<file path="config.mk">
export PLATFORM = asap7
export DESIGN_NAME = uart_tx_byte_fifo
export DESIGN_NICKNAME = d
export VERILOG_FILES = /design/src/rtl/uart_tx_byte_fifo.sv
export SDC_FILE = /design/constraint.sdc
export NUM_CORES = 1
export LEC_CHECK = 0
export BUFFER_PORTS_ARGS = -buffer_cell BUFx2_ASAP7_75t_R
export CAP_MARGIN = 25
export CORE_MARGIN = 1.5
export CORE_UTILIZATION = 60
export CORNER = TC
export CTS_BUF_LIST = BUFx8_ASAP7_75t_R
export CTS_CLUSTER_SIZE = 16
export DETAILED_ROUTE_END_ITERATION = 8
export PLACE_DENSITY = 0.87
export SETUP_SLACK_MARGIN = 30.0
export SLEW_MARGIN = 40
export SYNTH_ARGS = -nofsm -noshare
export SYNTH_HDL_FRONTEND = slang
export SYNTH_SLANG_ARGS = --single-unit
</file>
<file path="constraint.sdc">
# times in ps, capacitances in fF
create_clock -name i_Clock -period 640 [get_ports i_Clock]
set_input_delay 0 -clock i_Clock [delete_from_list [all_inputs] [get_ports i_Clock]]
set_output_delay 0 -clock i_Clock [all_outputs]
set_load 1 [all_outputs]
</file>
<file path="src/rtl/uart_tx_byte_fifo.sv">
// uart_tx_byte_fifo: byte FIFO between a UART receiver and a UART transmitter.
// Received bytes are queued, then launched one at a time into the transmitter
// with a one-cycle strobe. After each launch the FSM waits for the end of the
// transmitted frame, giving up after TIMEOUT_CLKS cycles.
module uart_tx_byte_fifo #(
    parameter int DEPTH        = 16,
    parameter int TIMEOUT_CLKS = 2048
) (
    input  logic                     i_Clock,
    input  logic                     i_Rst_n,
    input  logic                     i_Wr_DV,
    input  logic [7:0]               i_Wr_Byte,
    input  logic                     i_Tx_Active,
    input  logic                     i_Tx_Done,
    input  logic                     i_Clr_Ovf,
    output logic                     o_Tx_DV,
    output logic [7:0]               o_Tx_Byte,
    output logic [$clog2(DEPTH):0]   o_Count,
    output logic                     o_Empty,
    output logic                     o_Full,
    output logic                     o_Overflow,
    output logic                     o_Tx_Err
);

    localparam int AW = $clog2(DEPTH);
    localparam int TW = $clog2(TIMEOUT_CLKS + 1);
    localparam logic [AW:0]   DEPTH_C  = (AW + 1)'(DEPTH);
    localparam logic [TW-1:0] TMO_LAST = TW'(TIMEOUT_CLKS - 1);

    localparam logic [1:0] IDLE      = 2'd0;
    localparam logic [1:0] LAUNCH    = 2'd1;
    localparam logic [1:0] WAIT_DONE = 2'd2;

    logic [7:0]    mem [DEPTH];
    logic [AW-1:0] wr_ptr;
    logic [AW-1:0] rd_ptr;
    logic [AW:0]   count_next;
    logic [1:0]    state;
    logic [TW-1:0] tmo_cnt;
    logic          push;
    logic          pop;
    logic          drop;
    logic          tmo_hit;

    // A full FIFO refuses the write even when a pop happens on the same edge.
    assign push    = i_Wr_DV && !o_Full;
    assign drop    = i_Wr_DV && o_Full;
    assign pop     = (state == LAUNCH);
    assign tmo_hit = (state == WAIT_DONE) && !i_Tx_Done && (tmo_cnt == TMO_LAST);

    // Occupancy after this edge; simultaneous push and pop leave it unchanged.
    always_comb begin
        count_next = o_Count;
        if (push && !pop) begin
            count_next = o_Count + 1'b1;
        end else if (!push && pop) begin
            count_next = o_Count - 1'b1;
        end
    end

    // Storage array: data only, so it carries no reset.
    always_ff @(posedge i_Clock) begin
        if (push) begin
            mem[wr_ptr] <= i_Wr_Byte;
        end
    end

    // Pointers and registered occupancy flags, all derived from count_next.
    always_ff @(posedge i_Clock or negedge i_Rst_n) begin
        if (!i_Rst_n) begin
            wr_ptr  <= '0;
            rd_ptr  <= '0;
            o_Count <= '0;
            o_Empty <= 1'b1;
            o_Full  <= 1'b0;
        end else begin
            if (push) begin
                wr_ptr <= wr_ptr + 1'b1;
            end
            if (pop) begin
                rd_ptr <= rd_ptr + 1'b1;
            end
            o_Count <= count_next;
            o_Empty <= (count_next == '0);
            o_Full  <= (count_next == DEPTH_C);
        end
    end

    // Launch FSM: IDLE picks up the head byte, LAUNCH pops it, WAIT_DONE
    // holds until the frame ends or the timeout expires.
    always_ff @(posedge i_Clock or negedge i_Rst_n) begin
        if (!i_Rst_n) begin
            state     <= IDLE;
            tmo_cnt   <= '0;
            o_Tx_DV   <= 1'b0;
            o_Tx_Byte <= 8'h00;
        end else begin
            o_Tx_DV <= 1'b0;
            case (state)
                IDLE: begin
                    if (!o_Empty && !i_Tx_Active) begin
                        state     <= LAUNCH;
                        o_Tx_DV   <= 1'b1;
                        o_Tx_Byte <= mem[rd_ptr];
                    end
                end
                LAUNCH: begin
                    state   <= WAIT_DONE;
                    tmo_cnt <= '0;
                end
                WAIT_DONE: begin
                    if (i_Tx_Done || tmo_hit) begin
                        state <= IDLE;
                    end else begin
                        tmo_cnt <= tmo_cnt + 1'b1;
                    end
                end
                default: begin
                    state <= IDLE;
                end
            endcase
        end
    end

    // Sticky error flags; a setting event on the same edge beats the clear.
    always_ff @(posedge i_Clock or negedge i_Rst_n) begin
        if (!i_Rst_n) begin
            o_Overflow <= 1'b0;
            o_Tx_Err   <= 1'b0;
        end else begin
            if (drop) begin
                o_Overflow <= 1'b1;
            end else if (i_Clr_Ovf) begin
                o_Overflow <= 1'b0;
            end
            if (tmo_hit) begin
                o_Tx_Err <= 1'b1;
            end else if (i_Clr_Ovf) begin
                o_Tx_Err <= 1'b0;
            end
        end
    end

endmodule
</file>
<file path="asap7_excerpts/config.mk">
# Excerpt of asap7/config.mk
# A value set with ?= is a default, which the design's own settings replace.
export DONT_USE_CELLS          = *x1p*_ASAP7* *xp*_ASAP7*
export DONT_USE_CELLS          += SDF* ICG*
export MIN_ROUTING_LAYER       ?= M2
export MIN_CLK_ROUTING_LAYER   ?= M4
export MAX_ROUTING_LAYER       ?= M7
</file>
<file path="asap7_excerpts/tech.lef">
# Excerpt of asap7/lef/asap7_tech_1x_201209.lef
LAYER M1
  TYPE ROUTING ;
  DIRECTION VERTICAL ;
  PITCH 0.036 ;
  WIDTH 0.018 ;
END M1
LAYER M2
  TYPE ROUTING ;
  DIRECTION HORIZONTAL ;
  WIDTH 0.018 ;
  PITCH 0.045 0.036 ;
END M2
LAYER M3
  TYPE ROUTING ;
  DIRECTION VERTICAL ;
  PITCH 0.036 ;
  WIDTH 0.018 ;
END M3
LAYER M4
  TYPE ROUTING ;
  DIRECTION HORIZONTAL ;
  PITCH 0.048 ;
  WIDTH 0.024 ;
END M4
LAYER M5
  TYPE ROUTING ;
  DIRECTION VERTICAL ;
  PITCH 0.048 ;
  WIDTH 0.024 ;
END M5
LAYER M6
  TYPE ROUTING ;
  DIRECTION HORIZONTAL ;
  PITCH 0.064 ;
  WIDTH 0.032 ;
END M6
LAYER M7
  TYPE ROUTING ;
  DIRECTION VERTICAL ;
  PITCH 0.064 ;
  WIDTH 0.032 ;
  TYPE ROUTING ;
  DIRECTION VERTICAL ;
END M7
# Excerpt of asap7/lef/asap7sc7p5t_28_R_1x_220121a.lef
SITE asap7sc7p5t
  CLASS CORE ;
  SIZE 0.054 BY 0.270 ;
END asap7sc7p5t
</file>
<file path="asap7_excerpts/setRC.tcl">
# Excerpt of asap7/setRC.tcl
# Resistance in kohm and capacitance in fF, per um of wire. Final timing uses extracted values instead.
set_layer_rc -layer M2 -resistance 4.62311E-02 -capacitance 1.84542E-01
set_layer_rc -layer M3 -resistance 3.63251E-02 -capacitance 1.53955E-01
set_layer_rc -layer M4 -resistance 2.03083E-02 -capacitance 1.89434E-01
set_layer_rc -layer M5 -resistance 1.93005E-02 -capacitance 1.71593E-01
set_layer_rc -layer M6 -resistance 1.18619E-02 -capacitance 1.76146E-01
set_layer_rc -layer M7 -resistance 1.25311E-02 -capacitance 1.47030E-01
set_wire_rc -signal -resistance 3.23151E-02 -capacitance 1.73323E-01
set_wire_rc -clock -resistance 5.13971E-02 -capacitance 1.44549E-01
</file>
<file path="asap7_excerpts/cells.lib">
/* Excerpt of the cell library that the flow read, with its values unchanged. It holds, for a
   selection of cell families, the type with the most total area after synthesis of run 1. Some
   cells of the worst setup path after layout of run 1 are included. Delay tables are given for some
   arcs of that path, cut to the rows and columns near its slews and loads. Of an arc's conditions,
   only those that set its delay on the path are kept. Further tables are examples, with their first
   few index points only. All files have the units and conditions of the first. Everything else is
   left out. */
/* asap7/lib/NLDM/asap7sc7p5t_AO_RVT_TT_nldm_211120.lib.gz */
library (asap7sc7p5t_AO_RVT_TT_nldm_211120) {
  delay_model : table_lookup;
  capacitive_load_unit (1,ff);
  leakage_power_unit : "1pW";
  time_unit : "1ps";
  voltage_unit : "1V";
  nom_temperature : 25;
  nom_voltage : 0.7;
  operating_conditions (PVT_0P7V_25C) {
    process : 1;
    temperature : 25;
    voltage : 0.7;
  }
  power_lut_template (power_template_7x7_x1) {
    variable_1 : input_transition_time;
    variable_2 : total_output_net_capacitance;
  }
  cell (AO21x1_ASAP7_75t_R) {
    area : 0.08748;
    leakage_power () {
      value : 121.333;
    }
    pin (Y) {
      direction : output;
      function : "(A1 * A2) + (B)";
      internal_power () {
        related_pin : "B";
        when : "(!A1 * !A2)";
        rise_power (power_template_7x7_x1) {
          index_1 ("5, 10");
          index_2 ("0.72, 1.44, 2.88");
          values ( \
            "0.101072, 0.105126, 0.108445", \
            "0.096912, 0.100737, 0.104178" \
          );
        }
      }
    }
    pin (A1) {
      direction : input;
      capacitance : 0.556025;
      rise_capacitance : 0.556025;
      fall_capacitance : 0.547479;
    }
    pin (A2) {
      direction : input;
      capacitance : 0.57002;
      rise_capacitance : 0.57002;
      fall_capacitance : 0.56961;
    }
    pin (B) {
      direction : input;
      capacitance : 0.570737;
      rise_capacitance : 0.56451;
      fall_capacitance : 0.570737;
    }
  }
}
/* asap7/lib/NLDM/asap7sc7p5t_INVBUF_RVT_TT_nldm_220122.lib.gz */
library (asap7sc7p5t_INVBUF_RVT_TT_nldm_211120) {
  lu_table_template (delay_template_7x7_x1) {
    variable_1 : input_net_transition;
    variable_2 : total_output_net_capacitance;
  }
  cell (BUFx16f_ASAP7_75t_R) {
    area : 0.32076;
    pin (Y) {
      direction : output;
      function : "A";
      timing () {
        related_pin : "A";
        timing_sense : positive_unate;
        timing_type : combinational;
        cell_rise (delay_template_7x7_x1) {
          index_1 ("20, 40, 80");
          index_2 ("23.04, 46.08");
          values ( \
            "28.1273, 34.8729", \
            "33.8714, 40.6627", \
            "41.8929, 48.7512" \
          );
        }
      }
    }
    pin (A) {
      direction : input;
      capacitance : 2.34187;
      rise_capacitance : 2.34154;
      fall_capacitance : 2.34187;
    }
  }
  cell (BUFx3_ASAP7_75t_R) {
    area : 0.08748;
    pin (Y) {
      direction : output;
      function : "A";
      timing () {
        related_pin : "A";
        timing_sense : positive_unate;
        timing_type : combinational;
        cell_rise (delay_template_7x7_x1) {
          index_1 ("10, 20, 40, 80");
          index_2 ("5.76, 11.52, 23.04");
          values ( \
            "23.7218, 31.6066, 46.9681", \
            "26.961, 34.7612, 50.1283", \
            "32.3295, 40.228, 55.5787", \
            "39.5581, 47.4627, 62.842" \
          );
        }
      }
    }
    pin (A) {
      direction : input;
      capacitance : 0.62959;
      rise_capacitance : 0.62959;
      fall_capacitance : 0.629566;
    }
  }
}
/* asap7/lib/NLDM/asap7sc7p5t_OA_RVT_TT_nldm_211120.lib.gz */
library (asap7sc7p5t_OA_RVT_TT_nldm_211120) {
  lu_table_template (delay_template_7x7_x1) {
    variable_1 : input_net_transition;
    variable_2 : total_output_net_capacitance;
  }
  cell (OA211x2_ASAP7_75t_R) {
    area : 0.11664;
    pin (Y) {
      direction : output;
      function : "(A1 * B * C) + (A2 * B * C)";
      timing () {
        related_pin : "B";
        timing_sense : positive_unate;
        timing_type : combinational;
        when : "(A1 * A2 * C)";
        cell_fall (delay_template_7x7_x1) {
          index_1 ("10, 20");
          index_2 ("1.44, 2.88");
          values ( \
            "36.8354, 40.8781", \
            "40.1358, 44.159" \
          );
        }
      }
    }
    pin (A1) {
      direction : input;
      capacitance : 0.488092;
      rise_capacitance : 0.483123;
      fall_capacitance : 0.488092;
    }
    pin (A2) {
      direction : input;
      capacitance : 0.516908;
      rise_capacitance : 0.516651;
      fall_capacitance : 0.516908;
    }
    pin (B) {
      direction : input;
      capacitance : 0.393812;
      rise_capacitance : 0.393812;
      fall_capacitance : 0.387549;
    }
    pin (C) {
      direction : input;
      capacitance : 0.404454;
      rise_capacitance : 0.404454;
      fall_capacitance : 0.395856;
    }
  }
  cell (OA21x2_ASAP7_75t_R) {
    area : 0.10206;
    leakage_power () {
      value : 177.822;
    }
    pin (Y) {
      direction : output;
      function : "(A1 * B) + (A2 * B)";
    }
    pin (A1) {
      direction : input;
      capacitance : 0.554684;
      rise_capacitance : 0.547145;
      fall_capacitance : 0.554684;
    }
    pin (A2) {
      direction : input;
      capacitance : 0.584891;
      rise_capacitance : 0.583924;
      fall_capacitance : 0.584891;
    }
    pin (B) {
      direction : input;
      capacitance : 0.572654;
      rise_capacitance : 0.572654;
      fall_capacitance : 0.565111;
    }
  }
}
/* asap7/lib/NLDM/asap7sc7p5t_SEQ_RVT_TT_nldm_220123.lib */
library (asap7sc7p5t_SEQ_RVT_TT_nldm_220123) {
  lu_table_template (delay_template_7x7) {
    variable_1 : input_net_transition;
    variable_2 : total_output_net_capacitance;
  }
  power_lut_template (passive_power_template_7x1) {
    variable_1 : input_transition_time;
  }
  cell (DFFASRHQNx1_ASAP7_75t_R) {
    area : 0.37908;
    pin (QN) {
      direction : output;
      function : "IQN";
      timing () {
        related_pin : "CLK";
        timing_sense : non_unate;
        timing_type : rising_edge;
        cell_rise (delay_template_7x7) {
          index_1 ("10, 20, 40");
          index_2 ("1.44, 2.88, 5.76");
          values ( \
            "58.1956, 66.7304, 80.8384", \
            "61.5683, 70.0939, 84.197", \
            "67.1315, 75.668, 89.7751" \
          );
        }
      }
    }
    pin (CLK) {
      direction : input;
      capacitance : 0.462899;
      rise_capacitance : 0.462899;
      fall_capacitance : 0.461096;
    }
    pin (D) {
      direction : input;
      capacitance : 0.561679;
      rise_capacitance : 0.561679;
      fall_capacitance : 0.558755;
    }
    pin (RESETN) {
      direction : input;
      capacitance : 0.73979;
      rise_capacitance : 0.73979;
      fall_capacitance : 0.737324;
    }
    pin (SETN) {
      direction : input;
      capacitance : 1.07945;
      rise_capacitance : 1.07724;
      fall_capacitance : 1.07945;
    }
    ff (IQN,IQNN) {
      clear : "!SETN";
      clocked_on : "CLK";
      next_state : "!D";
      preset : "!RESETN";
    }
  }
  cell (DFFHQNx1_ASAP7_75t_R) {
    area : 0.2916;
    leakage_power () {
      value : 229.737;
    }
    pin (QN) {
      direction : output;
      function : "IQN";
    }
    pin (CLK) {
      direction : input;
      capacitance : 0.474736;
      rise_capacitance : 0.474467;
      fall_capacitance : 0.474736;
      internal_power () {
        when : "(!D * !QN)";
        fall_power (passive_power_template_7x1) {
          index_1 ("5, 10, 20");
          values ( \
            "0.573837, 0.570405, 0.564506" \
          );
        }
      }
    }
    pin (D) {
      direction : input;
      capacitance : 0.558822;
      rise_capacitance : 0.558822;
      fall_capacitance : 0.555706;
    }
    ff (IQN,IQNN) {
      clocked_on : "CLK";
      next_state : "!D";
    }
  }
}
/* asap7/lib/NLDM/asap7sc7p5t_SIMPLE_RVT_TT_nldm_211120.lib.gz */
library (asap7sc7p5t_SIMPLE_RVT_TT_nldm_211120) {
  lu_table_template (delay_template_7x7_x1) {
    variable_1 : input_net_transition;
    variable_2 : total_output_net_capacitance;
  }
  cell (AND2x2_ASAP7_75t_R) {
    area : 0.08748;
    leakage_power () {
      value : 149.786;
    }
    pin (Y) {
      direction : output;
      function : "(A * B)";
    }
    pin (A) {
      direction : input;
      capacitance : 0.483326;
      rise_capacitance : 0.483326;
      fall_capacitance : 0.470103;
    }
    pin (B) {
      direction : input;
      capacitance : 0.526322;
      rise_capacitance : 0.526025;
      fall_capacitance : 0.526322;
    }
  }
  cell (AND4x1_ASAP7_75t_R) {
    area : 0.10206;
    pin (Y) {
      direction : output;
      function : "(A * B * C * D)";
      timing () {
        related_pin : "C";
        timing_sense : positive_unate;
        timing_type : combinational;
        cell_fall (delay_template_7x7_x1) {
          index_1 ("10, 20, 40");
          index_2 ("0.72, 1.44, 2.88");
          values ( \
            "17.2999, 20.0304, 24.949", \
            "20.7976, 23.5052, 28.4402", \
            "26.3969, 29.1958, 34.2099" \
          );
        }
      }
    }
    pin (A) {
      direction : input;
      capacitance : 0.59462;
      rise_capacitance : 0.593463;
      fall_capacitance : 0.59462;
    }
    pin (B) {
      direction : input;
      capacitance : 0.552521;
      rise_capacitance : 0.552521;
      fall_capacitance : 0.541169;
    }
    pin (C) {
      direction : input;
      capacitance : 0.549304;
      rise_capacitance : 0.549304;
      fall_capacitance : 0.53609;
    }
    pin (D) {
      direction : input;
      capacitance : 0.567779;
      rise_capacitance : 0.567779;
      fall_capacitance : 0.554802;
    }
  }
  cell (NAND2x1_ASAP7_75t_R) {
    area : 0.08748;
    leakage_power () {
      value : 91.2355;
    }
    pin (Y) {
      direction : output;
      function : "(!A) + (!B)";
      timing () {
        related_pin : "A";
        timing_sense : negative_unate;
        timing_type : combinational;
        cell_fall (delay_template_7x7_x1) {
          index_1 ("20, 40, 80");
          index_2 ("0.72, 1.44");
          values ( \
            "10.6367, 13.1409", \
            "13.2224, 16.3091", \
            "16.2852, 20.5129" \
          );
        }
      }
    }
    pin (A) {
      direction : input;
      capacitance : 0.990183;
      rise_capacitance : 0.990183;
      fall_capacitance : 0.953971;
    }
    pin (B) {
      direction : input;
      capacitance : 0.990331;
      rise_capacitance : 0.988843;
      fall_capacitance : 0.990331;
    }
  }
  cell (OR3x1_ASAP7_75t_R) {
    area : 0.08748;
    pin (Y) {
      direction : output;
      function : "(A) + (B) + (C)";
      timing () {
        related_pin : "C";
        timing_sense : positive_unate;
        timing_type : combinational;
        cell_fall (delay_template_7x7_x1) {
          index_1 ("10, 20");
          index_2 ("1.44, 2.88, 5.76");
          values ( \
            "32.6708, 38.621, 48.8835", \
            "34.7543, 40.6799, 50.9759" \
          );
        }
      }
    }
    pin (A) {
      direction : input;
      capacitance : 0.591509;
      rise_capacitance : 0.591509;
      fall_capacitance : 0.589412;
    }
    pin (B) {
      direction : input;
      capacitance : 0.553062;
      rise_capacitance : 0.541743;
      fall_capacitance : 0.553062;
    }
    pin (C) {
      direction : input;
      capacitance : 0.553348;
      rise_capacitance : 0.540973;
      fall_capacitance : 0.553348;
    }
  }
}
</file>
Word level (Yosys, flattened, before mapping)
Memory sizes are Yosys's and may differ from the RTL's. A register that Yosys moved wholly into a read port is not among the register bits.
Index checks and enable logic that the tools add are counted.
{ "totals": {"n_memories": 1, "wordCells": 60, "regBits": 32, "rom_bits": 0, "output_inout_bits": 18, "latch_bits": 0, "ram_bits": 128, "in_bits": 14} }
{ "classes": {"eq_ne": 7, "mul": 0, "bitwise": 0, "reduce_logical": 23, "shifts": 0, "n_mux": 14, "div_mod_pow": 0, "n_addsub": 5, "magnitude_cmp": 0} }
{ "mem_list": {"columns": ["name", "depth", "word_bits", "read_ports", "rd_ports_with_merged_regs", "write_ports", "line", "text"], "rows": [
  ["mem", 16, 8, 1, 1, 1, "34", "logic [7:0] mem [DEPTH];"]
]} }
{ "op_table": {"columns": ["operator", "n"], "rows": [
  ["12-bit one-hot mux with 2 select lines", 1],
  ["12-bit by 1-bit adder with 12-bit output, second input constant", 1],
  ["12-bit by 11-bit equality test with 1-bit output, second input constant", 1],
  ["12-bit two-way mux", 1],
  ["5-bit two-way mux", 2],
  ["4-bit by 1-bit adder with 4-bit output, second input constant", 2],
  ["1-bit logical AND", 7],
  ["1-bit zero test", 7],
  ["1-bit two-way mux", 7],
  ["2-bit one-hot mux with 3 select lines", 1],
  ["2-bit AND reduction", 3],
  ["2-bit nonzero test", 3],
  ["5-bit by 1-bit adder with 5-bit output, second input constant", 1],
  ["5-bit equality test, second input constant", 1],
  ["5-bit zero test", 1],
  ["5-bit by 1-bit subtractor with 5-bit output, second input constant", 1],
  ["2-bit two-way mux", 2],
  ["2-bit != test, second input constant", 2],
  ["2-bit by 1-bit equality test with 1-bit output, second input constant", 1],
  ["2-bit equality test, second input constant", 1],
  ["2-bit zero test", 1],
  ["2-bit by 1-bit != test with 1-bit output, second input constant", 1],
  ["1-bit logical OR", 1]
]} }

Longest topological paths before layout
Gate-level depths: netlist of run 1.
{ "logic_depth": {"word_depth": 7, "depth_mapped": 8, "depth_no_buf": 6} }

Least setup slack after synthesis of run 1
OpenSTA, ideal clock, no wires.
{ "synth_timing": {"path_kind": "register -> register", "from": "reg tmo_cnt[6]", "to": "reg tmo_cnt[5]", "slack_ps": 369.3, "path_buffers": 1, "setup_ps": 19.1, "stages_incl_launch_ff": 7, "required_ps": 620.9, "t_arrival_ps": 251.6, "period_less_slack_ps": 270.7, "cell_sequence": "DFFASRHQNx1 -> OR5x1 -> NOR3x2 -> AO21x2 -> BUFx6f -> OA21x2 -> OA31x2"} }
{ "synth_via": {"elab_chain_len": 5} }
{ "synth_rtl": {"columns": ["element", "line", "text"], "rows": [
  ["start: declaration", "39", "logic [TW-1:0] tmo_cnt;"],
  ["start signal: assignment", "115", "tmo_cnt <= tmo_cnt + 1'b1;"],
  ["12-bit by 11-bit equality test with 1-bit output", "49", "assign tmo_hit = (state == WAIT_DONE) && !i_Tx_Done && (tmo_cnt == TMO_LAST);"],
  ["1-bit logical AND", "49", null],
  ["1-bit logical OR", "112", "if (i_Tx_Done || tmo_hit) begin"],
  ["2-bit != test (no line)", null, null],
  ["2-bit AND reduction (no line)", null, null]
]} }
Every way passes these cells.
A chain may end at the register's enable or synchronous reset.

Cells and area after synthesis of run 1, for the excerpt's cell types
{ "synth_cells_by_type": {"columns": ["lib_cell", "n", "total_area_um2"], "rows": [
  ["DFFHQNx1", 128, 37.325],
  ["DFFASRHQNx1", 40, 15.163],
  ["AO21x1", 124, 10.848],
  ["OA21x2", 85, 8.675],
  ["NAND2x1", 95, 8.311],
  ["AND2x2", 75, 6.561],
  ["BUFx3", 29, 2.537],
  ["OR3x1", 26, 2.274],
  ["OA211x2", 19, 2.216],
  ["AND4x1", 12, 1.225],
  ["types not in the excerpt (29)", 236, 21.651],
  ["total", 869, 116.786]
]} }

Slew, load and delay along the final worst setup path of run 1
Loads are pin plus wire capacitance. Wire resistance can move a delay away from a plain table lookup.
{ "layout_launch": {"path_kind": "register -> register", "launch_clock_arrival_ps": 63.8} }
{ "layout_arcs": {"columns": ["lib_cell", "pins", "edge_in_out", "wire_delay_in_ps", "input_transition_ps", "fanout", "output_load_fF", "cell_delay_ps", "out_arrival_ps"], "rows": [
  ["DFFASRHQNx1", "CLK -> QN", "rise -> rise", 0.0, 17.4, 2, 1.94, 63.6, 127.4],
  ["BUFx3", "A -> Y", "rise -> rise", 0.1, 31.2, 27, 21.95, 48.5, 176.0],
  ["BUFx16f", "A -> Y", "rise -> rise", 2.9, 74.9, 32, 24.98, 38.6, 217.4],
  ["BUFx12", "A -> Y", "rise -> rise", 5.5, 29.9, 21, 16.80, 33.0, 255.9],
  ["NAND2x1", "A -> Y", "rise -> fall", 5.2, 27.8, 1, 0.44, 10.6, 271.7],
  ["OA211x2", "B -> Y", "fall -> fall", 0.0, 11.4, 1, 0.94, 35.8, 307.6],
  ["OR3x1", "C -> Y", "fall -> fall", 0.2, 14.7, 1, 2.10, 36.1, 343.9],
  ["AND4x1", "C -> Y", "fall -> fall", 0.5, 23.0, 1, 0.69, 21.5, 365.9],
  ["OR3x1", "B -> Y", "fall -> fall", 0.1, 10.3, 1, 0.60, 28.0, 394.0]
]} }
{ "layout_capture": {"t_arrival_ps": 394.0, "required_ps": 697.5, "slack_ps": 303.4} }

==> summary.md, run 1 <==
| Metric | Value |
|---|---|
| Status | finished clean |
| First DRT Iteration DRCs | 261 |
| Min cycle time layout | 337 ps |
| Share of the synthesized area in the top cell type | 32.0% |
| Clock Latency Late Sink | 67 ps |
| Post-Synthesis Cells | 869 |
| Core area | 192 µm² |
| PortBufs | 31 |
| Hold crit path type | primary input to flip-flop |
| CP peak stage delay | 64 ps |
| Worst path arrival time | 394 ps |
| Worst slew pin tran | 174 ps |
| Synth top area cells | DFFHQNx1, DFFASRHQNx1, AO21x1 |
| WP data required | 697 ps |
| LEAKAGE | 99.3 nW |
| M2 WL | 845 µm |
| Hold buffer count at CTS | 34 |
| DRC | 0 |
| Worst-path clk slew | 19 ps |
| CTS tree | built |
| FF-to-FF path depth | 8 |
| Worst Setup End Kind | flip-flop |
| Clk_skew | 6.75 ps |
| Crit Path Category | flip-flop to flip-flop |
| Largest net degree at the start of global routing | 53 |
| Post-DP HPWL | 1430 µm |
| Antenna viol nets, final | 0 |
| Share of cells above drive strength 1 | 34.0% |
| GP Congestion | 0.594 |
| Slowest CP cell | DFFASRHQNx1 |
| Post-Route WL | 2180 µm |
| DRT Pass-1 Iters | 4 |
| Io pins | 32 |
| Initial Util | 60.9% |
| Routed WL per cell | 2.07 µm |
| Crit-path cells | BUFx3 -> BUFx16f -> BUFx12 -> NAND2x1 -> OA211x2 -> OR3x1 -> AND4x1 -> OR3x1 |
| Post-CTS setup buffers | 0 |
| Tot Pwr | 0.00164 W |
| Fmax achieved | 2.97 GHz |
| Syn Area/Cell | 0.134 µm² |
| Wire length of the first global-routing pass | 3450 µm |
| Synth Cell Area | 117 µm² |
| CTS H-Tree Depth | 4 |
| Final Max Tran Viols | 0 |
| Commonest non-fill, non-tap cell in the layout | DFFHQNx1 |
| Clk sinks | 168 |
| Final period util | 52.6% |
| TritonCTS Buffers | 17 |
| Via count | 7,826 |
| Commonest cells after routing, fill and taps aside | DFFHQNx1, AO21x1, NAND2x1 |
| Count of cell types in the netlist | 39 |
| Worst Setup Start Kind | flip-flop |
| Die Y | 17.0 µm |
| RSZ-0062 raised after global routing | false |
| Wire length on M4 | 266 µm |
| WL M3 | 1030 µm |
| Max FO, Critical Path | 32 |
| Yosys warns | 1 |
| Synth-to-layout area growth | 9.43% |
| Std-Cell Rows | 51 |
| Post-synthesis register bit count | 168 |
| Slew HR | 45.7% |
| Layout Nets | 953 |
| Synth Flop Type | DFFHQNx1 |
| Vias in the first global route | 6,878 |
| Dominant cell type by area after synthesis | DFFHQNx1 |
| Die ar. | 287 µm² |
| Total grt overflow | 0 |
| Seq/Total Area, Yosys | 44.9% |
| Reg2Reg Setup Slack | 303 ps |
| Power density over the cells | 12,800 nW/µm² |
| Diodes inserted | 0 |
| Most frequent CP cell | OR3x1 |
| Setup TNS Final | 0 ps |
| Async set-reset flop share out of synthesis | 23.8% |
| DR vias/cell | 7.43 |
| Die width | 17.0 µm |
| Root buf cell | BUFx8 |
| Setup-failing EPs final | 0 |
| Max VDD drop | 3570 µV |
| Hold path depth | 3 |
| Final Hold Fails | 0 |
| Post-cts repair resize count | 0 |
| Max-cap violations | 0 |
| Clk buf depth | 2 |
| Global Route Usage Sum | 9.37% |
[final cells by class]
class                   instances  area, µm²
well taps                     102       2.97
tie cells                      40       1.75
fillers                       895       64.0
repair buffers                 75       6.30
clock inverters                11       1.47
inverters                      59       2.73
flip-flops and latches        168       52.5
clock buffers                  21       3.67
multi-input cells             578       56.4
[stage by stage]
step / setup WS [ps] / area, µm² / utilization [%] / instances / hold WS (ps)
2_1_floorplan: 369 / 118 / - / 908 / -26.7
3_3_place_gp: 298 / 119 / 61.9 / 979 / 28.3
3_5_place_dp: 294 / 119 / 62.2 / 981 / 29.5
4_1_cts: 291 / 127 / 66.1 / 1047 / 0.0574
5_1_grt: 299 / 128 / 66.6 / 1054 / 0.382
6_report: 303 / 128 / 66.6 / 1054 / 2.59
[state kept, by name, summed over array words and instances, names as in the netlist]
| name | cells |
|---|---|
| state | 2 |
| wr_ptr | 4 |
| o_Tx_Byte | 8 |
| o_Count | 5 |
| o_Overflow | 1 |
| tmo_cnt | 12 |
| o_Tx_DV | 1 |
| o_Tx_Err | 1 |
| mem | 128 |
| rd_ptr | 4 |
| o_Full | 1 |
| o_Empty | 1 |
[power by group]
part           internal [W]  switching [W]
sequential         0.000559       0.000115
clock              0.000120       0.000120
combinational      0.000406       0.000319
[synthesized netlist by cell type (2+ instances only)]
master,count
AND2x2,75
AND3x1,16
AND4x1,12
AND5x1,4
AO21x1,124
AO21x2,2
AO221x1,3
AO222x2,8
AO22x1,4
AOI21x1,2
AOI22x1,8
BUFx2,32
BUFx3,29
DFFASRHQNx1,40
DFFHQNx1,128
INVx1,53
INVx2,3
INVx3,3
NAND2x1,95
NOR2x1,57
NOR3x1,8
OA211x2,19
OA21x2,85
OAI21x1,4
OR2x2,4
OR3x1,26
OR4x1,2
OR5x1,2
XNOR2x2,11
[cells by family (layout without fill, tap and decap cells)]
group / count (synthesis) / count (layout) / share of synthesized area [%]
other cells: 1 / 40 / 0.0375
compound gates: 262 / 262 / 22.8
simple gates: 305 / 305 / 24.0
xor+xnor: 11 / 11 / 1.51
buf+inv: 122 / 166 / 6.72
flops: 168 / 168 / 44.9
[routing by layer]
metal	GRT usage, %	vias to the layer above	part of all wire, %
M1	-	3020	-
M2	23.9	4206	39
M3	17.7	547	47
M4	2.38	53	12
M5	1.85	0	2.0
M6	0	0	0
M7	0	-	0
[final timing paths]
check                                        startpoint                  endpoint
worst max-delay path              rd_ptr[0]$_DFFE_PN0P_  o_Tx_Byte[1]$_DFFE_PN0P_
min in group asynchronous                       i_Rst_n         o_Empty$_DFF_PN1_
worst min register to register  tmo_cnt[11]$_DFFE_PN0P_   tmo_cnt[11]$_DFFE_PN0P_
max in group asynchronous                       i_Rst_n  o_Tx_Byte[3]$_DFFE_PN0P_
worst max register to register    rd_ptr[0]$_DFFE_PN0P_  o_Tx_Byte[1]$_DFFE_PN0P_
worst min-delay path                       i_Wr_Byte[6]      mem[15][6]$_DFFE_PP_
[critical path: cells and delay by family (launching register included)]
kind | cells | cell delay [ps]
buffers and inverters | 3 | 120
and+or+nand+nor | 4 | 96
DFF | 1 | 64
AOI/OAI and AO/OA | 1 | 36
No activity file was read; power rests on OpenSTA's default activity.
==> inputs of run 2 (changes only) <==
Settings changed: ABC_AREA set to 1, CORE_UTILIZATION 60 to 57, PLACE_DENSITY 0.87 to 0.86.
Clock period 640 ps to 300 ps, I/O delays scaled along.
==> run 2 against run 1 <==
  * Count of clock-buffer cells in the layout down 3
  * Wire length up 4.4%
  * Worst setup slack worse by 270 ps
  * Clock skew down 1.2 ps
  * Die area up 7.3%
  * Sequential cell count unchanged
  * Hold slack worse by 1.4 ps
  * Largest power group unchanged
==> summary.md, run 2 <==
| Metric | Value |
|---|---|
| LEAKAGE | 97.8 nW (-1.5%) |
| Most frequent cell after synthesis | AO21x1 |
| Critical R2R Capture | mem[10][0]$_DFFE_PP_ |
| Clock Latency Late Sink | 66 ps (about the same) |
| Wire length of the first global-routing pass | 3560 µm (+3.2%) |
| Hold path depth | 3 (unchanged) |
| RSZ-0062 raised after global routing | false |
| Post-synthesis register bit count | 168 (unchanged) |
| Worst path arrival time | 326 ps (-68 ps) |
| Final period util | 88.6% (+36 points) |
| Final core occ | 64.2% (-2.4 points) |
| DRT Pass-1 Iters | 4 (unchanged) |
| Synth-to-layout area growth | 10.5% |
| WP data required | 360 ps (-338 ps) |
| Routed WL per cell | 2.06 µm (-0.38%) |
| GP Congestion | 0.555 (-6.6%) |
| Slew HR | 51.6% (+5.9 points) |
| PortBufs | 31 (unchanged) |
| TritonCTS Buffers | 17 (unchanged) |
| Seq/Total Area, Yosys | 43.5% (-1.5 points) |
| Root buf cell | BUFx8 |
| Core area | 208 µm² (+8.4%) |
| Max VDD drop | 8590 µV (+140%) |
| Async set-reset flop share out of synthesis | 23.8% (unchanged) |
| Synth Flop Type | DFFHQNx1 |
| Crit Path Category | flip-flop to flip-flop |
| Share of cells above drive strength 1 | 21.4% (-13 points) |
| Clk_skew | 5.55 ps (-1.20 ps) |
| Dominant cell type by area after synthesis | DFFHQNx1 |
| Hold Startpoint | i_Wr_Byte[5] |
| Diodes inserted | 0 (unchanged) |
| Commonest cells after routing, fill and taps aside | AO21x1, NOR2x1, DFFHQNx1 |
| Most frequent CP cell | AND3x1 |
| Global Route Usage Sum | 9.04% (-0.32 points) |
| Fmax achieved | 3.76 GHz (+27%) |
| Max reg flops | 128 (unchanged) |
| Worst Setup End Kind | flip-flop |
| Slowest CP cell | DFFASRHQNx1 |
| Largest registers | mem x128, tmo_cnt x12, o_Tx_Byte x8 |
| Layout Nets | 1,000 (+4.9%) |
| Die ar. | 308 µm² (+7.3%) |
| Std-Cell Rows | 53 (+3.9%) |
| Switch share | 38.3% (+4.5 points) |
| Final Max Tran Viols | 0 (unchanged) |
| Crit-path cells | AND2x4 -> AND3x1 -> AND3x1 -> BUFx4f -> NOR2x1 -> AO21x1 |
| Final Hold Fails | 0 (unchanged) |
| Pint | 0.00235 W (+120%) |
| Post-Route WL | 2280 µm (+4.4%) |
| First DRT Iteration DRCs | 188 (-28%) |
| Antenna viol nets, final | 0 (unchanged) |
| Worst-path clk slew | 20 ps (about the same) |
| Min cycle time layout | 266 ps (-70.7 ps) |
| Vias in the first global route | 7,026 (+2.2%) |
| Clk buf depth | 2 (unchanged) |
| Total grt overflow | 0 (unchanged) |
| Synth Cell Area | 121 µm² (+3.4%) |
| Setup-failing EPs final | 0 (unchanged) |
| CP peak stage delay | 75 ps (+12 ps) |
| Reg2Reg Setup Slack | 34 ps (-269 ps) |
| Crit path buf inv count | 1 (-2) |
| Commonest non-fill, non-tap cell in the layout | AO21x1 |
| Synth top area cells | DFFHQNx1, AO21x1, DFFASRHQNx1 |
| DRC | 0 (unchanged) |
| Post-DP HPWL | 1500 µm (+5.2%) |
| Worst slew pin tran | 155 ps (-19.0 ps) |
| Fillers | 935 (+4.5%) |
| R2r startpoint | o_Full$_DFF_PN0_ |
| CTS tree | built |
| FF-to-FF path depth | 6 (-2) |
| Hold-critical path endpoint | mem[2][5]$_DFFE_PP_ |
| Max FO, Critical Path | 16 (-50%) |
| Top delay family on crit path | simple AND/OR/NAND/NOR gates |
| Count of cell types in the netlist | 31 (-21%) |
| CP startpoint | o_Full$_DFF_PN0_ |
| Largest register by flop count | mem |
| Share of the synthesized area in the top cell type | 30.9% (-1.1 points) |
| Initial Util | 58.1% (-2.8 points) |
| Status | finished clean |
| Yosys warns | 1 (unchanged) |
| Clk sinks | 168 (unchanged) |
| Syn Area/Cell | 0.136 µm² (+0.85%) |
| CTS H-Tree Depth | 4 (unchanged) |
| Largest net degree at the start of global routing | 37 (-30%) |
| Sw Pwr | 0.00146 W (+160%) |
| Power density over the cells | 28,500 nW/µm² (+120%) |
| Die Y | 17.6 µm (+3.6%) |
| Logic pwr share | 46.8% (+2.5 points) |
| Share of power burned in registers | 40.0% (-1.1 points) |
| Setup TNS Final | 0 ps (unchanged) |
| Post-Synthesis Cells | 891 (+2.5%) |
| Die width | 17.6 µm (+3.6%) |
| Io pins | 32 (unchanged) |
| DR vias/cell | 7.14 (-3.9%) |
| Clock share of power | 13.2% (-1.5 points) |
| Worst Setup Start Kind | flip-flop |
| Post-synth top cells | AO21x1, NOR2x1, DFFHQNx1 |
| Max-cap violations | 0 (unchanged) |
| Via count | 7,887 (+0.78%) |
| Hold crit path type | primary input to flip-flop |
## run 2: cell count changes in the layout (fill, tap and decap cells not counted), sizes merged, moves of 45 or more
cell / before / now
NOR2: 57 / 177
AND2: 76 / 15
AOI21: 2 / 47
NAND2: 96 / 22
OA21: 85 / 11
AO21: 126 / 197
## run 2: how the worst max path moves through the flow
stage,to,cells past startpoint
after global routing,tmo_cnt[8]$_DFFE_PN0P_,7
after CTS,tmo_cnt[3]$_DFFE_PN0P_,7
after detailed placement,o_Tx_Byte[4]$_DFFE_PN0P_,6
after floorplan,tmo_cnt[10]$_DFFE_PN0P_,9
after global placement,o_Tx_Byte[4]$_DFFE_PN0P_,6
final,mem[10][0]$_DFFE_PP_,6
## run 2: through the flow
stage / worst slack (ps) / hold slack [ps] / area [µm²] / total power (W) / std cells
floorplan: 42.7 / -26.7 / 122 / 0.00306 / 930
global placement: 28.2 / 22.6 / 125 / 0.00324 / 1032
detailed placement: 26.5 / 22.8 / 125 / 0.00326 / 1032
CTS: 30.7 / 0.283 / 132 / 0.00377 / 1090
global route: 29.1 / 0.148 / 133 / 0.00393 / 1105
finish: 34.1 / 1.14 / 133 / 0.00381 / 1105
## run 2: logic make-up (layout without fill, tap and decap cells)
logic type             after synthesis  in the layout  synth area share (%)
XOR/XNOR                             9              9                  1.20
AO/OA/AOI/OAI                      294            294                  24.5
flip-flops                         168            168                  43.5
other                                1             40                0.0362
AND/OR/NAND/NOR                    278            278                  22.8
buffers and inverters              141            210                  8.04
## run 2: cell type report
class                   instances  area, µm²  area share [%]
clock buffers                  18       3.15            2.36
clock inverters                14       1.84            1.38
inverters                      72       3.25            2.44
multi-input cells             581       58.7            44.0
flip-flops and latches        168       52.5            39.3
well taps                     106       3.09            2.32
tie cells                      40       1.75            1.31
repair buffers                106       9.14            6.85
## run 2: per-layer routing
metal	track usage, %	wire, µm	share of wire (%)
M2	22.2	839	37
M3	17.8	1110	49
M4	2.51	299	13
M5	1.60	33	1.4
M6	0	0	0
M7	0	0	0
## run 2: worst min-delay path: cells and delay by family
family                 cells  cell delay (ps)
AO/OA/AOI/OAI              1               30
buffers and inverters      2               50
## run 2: what timing repair did
item                                    4_1_cts  5_1_grt
endpoints found under the setup margin       15      106
hold endpoints to repair                    161        7
setup buffers                                 3       12
cloned                                        0        0
gates resized for setup                       2       21
hold buffers                                 23        3
pin swaps                                     0        5
## run 2: power by group through the flow
stage,Sequential (W),Combinational (W),Clock [W]
after floorplan,0.00151,0.00156,0
after global placement,0.00155,0.00170,0
after detailed placement,0.00155,0.00172,0
after CTS,0.00152,0.00175,0.000504
after global routing,0.00154,0.00186,0.000523
final,0.00152,0.00178,0.000503
==> inputs of run 3 (changes only) <==
Settings changed: RECOVER_POWER set to 25.
==> run 3 against run 2 <==
  * The run now ends with hold timing unresolved
  * Die area stayed put
  * Sequential share of layout area about the same
  * Via count is 0.15% lower
  * Combinational power hardly changed
  * Wire length down 0.13%
  * Fmax is 1.8% lower
  * Non-clock buffer count did not move
  * Design area barely moved
  * Count of clock-buffer cells in the layout is the same
  * Clock skew increased by 0.27 ps
  * Critical path depth rose by 1
  * Hold slack worse by 1.2 ps
==> summary.md, run 3 (synthesis results as in run 2) <==
| Metric | Value |
|---|---|
| Die ar. | 308 µm² (unchanged) |
| Max reg flops | 128 (unchanged) |
| Post-DP HPWL | 1500 µm (unchanged) |
| Setup-failing EPs final | 0 (unchanged) |
| Placed Cells incl. Taps | 1,032 (unchanged) |
| Largest register by flop count | mem |
| Fmax achieved | 3.69 GHz (-1.8%) |
| Die Y | 17.6 µm (unchanged) |
| Power density over the cells | 28,500 nW/µm² (about the same) |
| Worst slew pin tran | 155 ps (+0.589 ps) |
| Vias in the first global route | 7,026 (unchanged) |
| Hold crit path type | primary input to flip-flop |
| Synth-to-layout area growth | 10.4% (about the same) |
| Area of placed instances | 125 µm² (unchanged) |
| TritonCTS Buffers | 17 (unchanged) |
| Worst Setup End Kind | flip-flop |
| Io pins | 32 (unchanged) |
| Global Route Usage Sum | 9.04% (unchanged) |
| Worst hold slack | -0.106 ps (-1.25 ps) |
| DR vias/cell | 7.13 (-0.15%) |
| LEAKAGE | 97.7 nW (-0.12%) |
| Post-Route WL | 2280 µm (-0.13%) |
| Clock Latency Late Sink | 67 ps (about the same) |
| Clk sinks | 168 (unchanged) |
| Via count | 7,875 (-0.15%) |
| DRC | 0 (unchanged) |
| Final Hold Fails | 1 (+1) |
| Failing checks | hold timing |
| Crit Path Category | flip-flop to flip-flop |
| Max VDD drop | 8580 µV (about the same) |
| Std-Cell Rows | 53 (unchanged) |
| Layout Cells excl Fill | 1,105 (unchanged) |
| Reg2Reg Setup Slack | 29 ps (-5 ps) |
| Hold path depth | 3 (unchanged) |
| Max-cap violations | 0 (unchanged) |
| Multi-input gate area | 58.7 µm² (about the same) |
| Layout Nets | 1,000 (unchanged) |
| Worst path arrival time | 322 ps (-3 ps) |
| Wire length of the first global-routing pass | 3560 µm (unchanged) |
| Min cycle time layout | 271 ps (+4.99 ps) |
| Commonest non-fill, non-tap cell in the layout | AO21x1 |
| First DRT Iteration DRCs | 194 (+3.2%) |
| Critical R2R Capture | mem[11][0]$_DFFE_PP_ |
| Final instance area | 133 µm² (about the same) |
| Final Max Tran Viols | 0 (unchanged) |
| FF+latch area | 52.5 µm² (unchanged) |
| Setup TNS Final | 0 ps (unchanged) |
| GP Congestion | 0.555 (unchanged) |
| Die width | 17.6 µm (unchanged) |
| Clk_skew | 5.82 ps (+0.267 ps) |
| DRT Pass-1 Iters | 4 (unchanged) |
| CTS tree | built |
| Hold-critical path endpoint | mem[0][7]$_DFFE_PP_ |
| Core area | 208 µm² (unchanged) |
| Final period util | 90.3% (+1.7 points) |
| R2r startpoint | o_Full$_DFF_PN0_ |
| Total grt overflow | 0 (unchanged) |
| RSZ-0062 raised after global routing | false |
| Worst Setup Start Kind | flip-flop |
| PortBufs | 31 (unchanged) |
| Antenna viol nets, final | 0 (unchanged) |
| Share of cells above drive strength 1 | 21.3% (-0.10 points) |
| Hold Startpoint | i_Wr_Byte[7] |
| Routed WL per cell | 2.06 µm (-0.13%) |
| Fillers | 938 (+0.32%) |
| Final core occ | 64.1% (about the same) |
| Largest registers | mem x128, tmo_cnt x12, o_Tx_Byte x8 |
| Initial Util | 58.1% (unchanged) |
| Max FO, Critical Path | 16 (unchanged) |
| Slew HR | 51.5% (-0.18 points) |
| FF-to-FF path depth | 7 (+1) |
| Clk buf depth | 2 (unchanged) |
| Diodes inserted | 0 (unchanged) |
| Status | finished with violations |
| Worst-path clk slew | 20 ps (about the same) |
| Commonest cells after routing, fill and taps aside | AO21x1, NOR2x1, DFFHQNx1 |
| CTS H-Tree Depth | 4 (unchanged) |
| Root buf cell | BUFx8 |
| WP data required | 351 ps (-8 ps) |
| Largest net degree at the start of global routing | 37 (unchanged) |
-- run 3: changes by cell type in the layout (fill, tap and decap cells not counted) --
cell / previous run / this run
BUFx2: 57 / 59
NAND2x2: 5 / 4
NAND2x1: 17 / 18
BUFx3: 31 / 29
-- run 3: power breakdown --
group | switching, W | total (W) | internal [W]
logic | 0.000928 | 0.00178 | 0.000851
registers | 0.000257 | 0.00152 | 0.00127
clock network | 0.000272 | 0.000503 | 0.000231
-- run 3: critical path, cell delays in order, from the launching register on --
cell and delay [ps]:
DFFASRHQNx1 73, NAND2x1 42, NOR2x2 22, AND2x4 27, AND3x1 17, BUFx3 32, NOR2x1 17, AO21x1 18
-- run 3: worst max-delay path by stage --
stage                                 startpoint                       end  slack, ps  cells after the start
after detailed placement   rd_ptr[0]$_DFFE_PN0P_  o_Tx_Byte[4]$_DFFE_PN0P_         26                      6
after CTS                 tmo_cnt[0]$_DFFE_PN0P_    tmo_cnt[3]$_DFFE_PN0P_         31                      7
after floorplan           tmo_cnt[5]$_DFFE_PN0P_   tmo_cnt[10]$_DFFE_PN0P_         43                      9
final                           o_Full$_DFF_PN0_      mem[11][0]$_DFFE_PP_         29                      7
after global placement     rd_ptr[0]$_DFFE_PN0P_  o_Tx_Byte[4]$_DFFE_PN0P_         28                      6
after global routing            o_Full$_DFF_PN0_       mem[5][2]$_DFFE_PP_         22                      7
-- run 3: final cells by class --
| class | count | share of cell area (%) |
|---|---|---|
| multi-input cells | 581 | 44.0 |
| flip-flops and latches | 168 | 39.4 |
| repair buffers | 106 | 6.83 |
| inverters | 72 | 2.44 |
| clock buffers | 18 | 2.36 |
| well taps | 106 | 2.32 |
| clock inverters | 14 | 1.38 |
| tie cells | 40 | 1.31 |
-- run 3: stage by stage --
stage	worst slack, ps	power, W
global route	22.2	0.00393
CTS	30.7	0.00377
global placement	28.2	0.00324
detailed placement	26.5	0.00326
floorplan	42.7	0.00306
finish	29.2	0.00380
-- run 3: metal layers --
metal,GRT usage [%],routed length (µm),vias to the layer above
M7,0,0,-
M6,0,0,0
M5,1.60,33,0
M4,2.51,284,37
M3,17.8,1100,496
M2,22.2,855,4258
M1,-,-,3084
-- run 3: timing repair --
item	CTS	global route
endpoints found under the hold margin	161	7
hold buffers	23	3
setup buffers	3	12
pin swaps	0	5
gates resized for setup	2	21
gates cloned	0	0
setup endpoints to repair	15	106
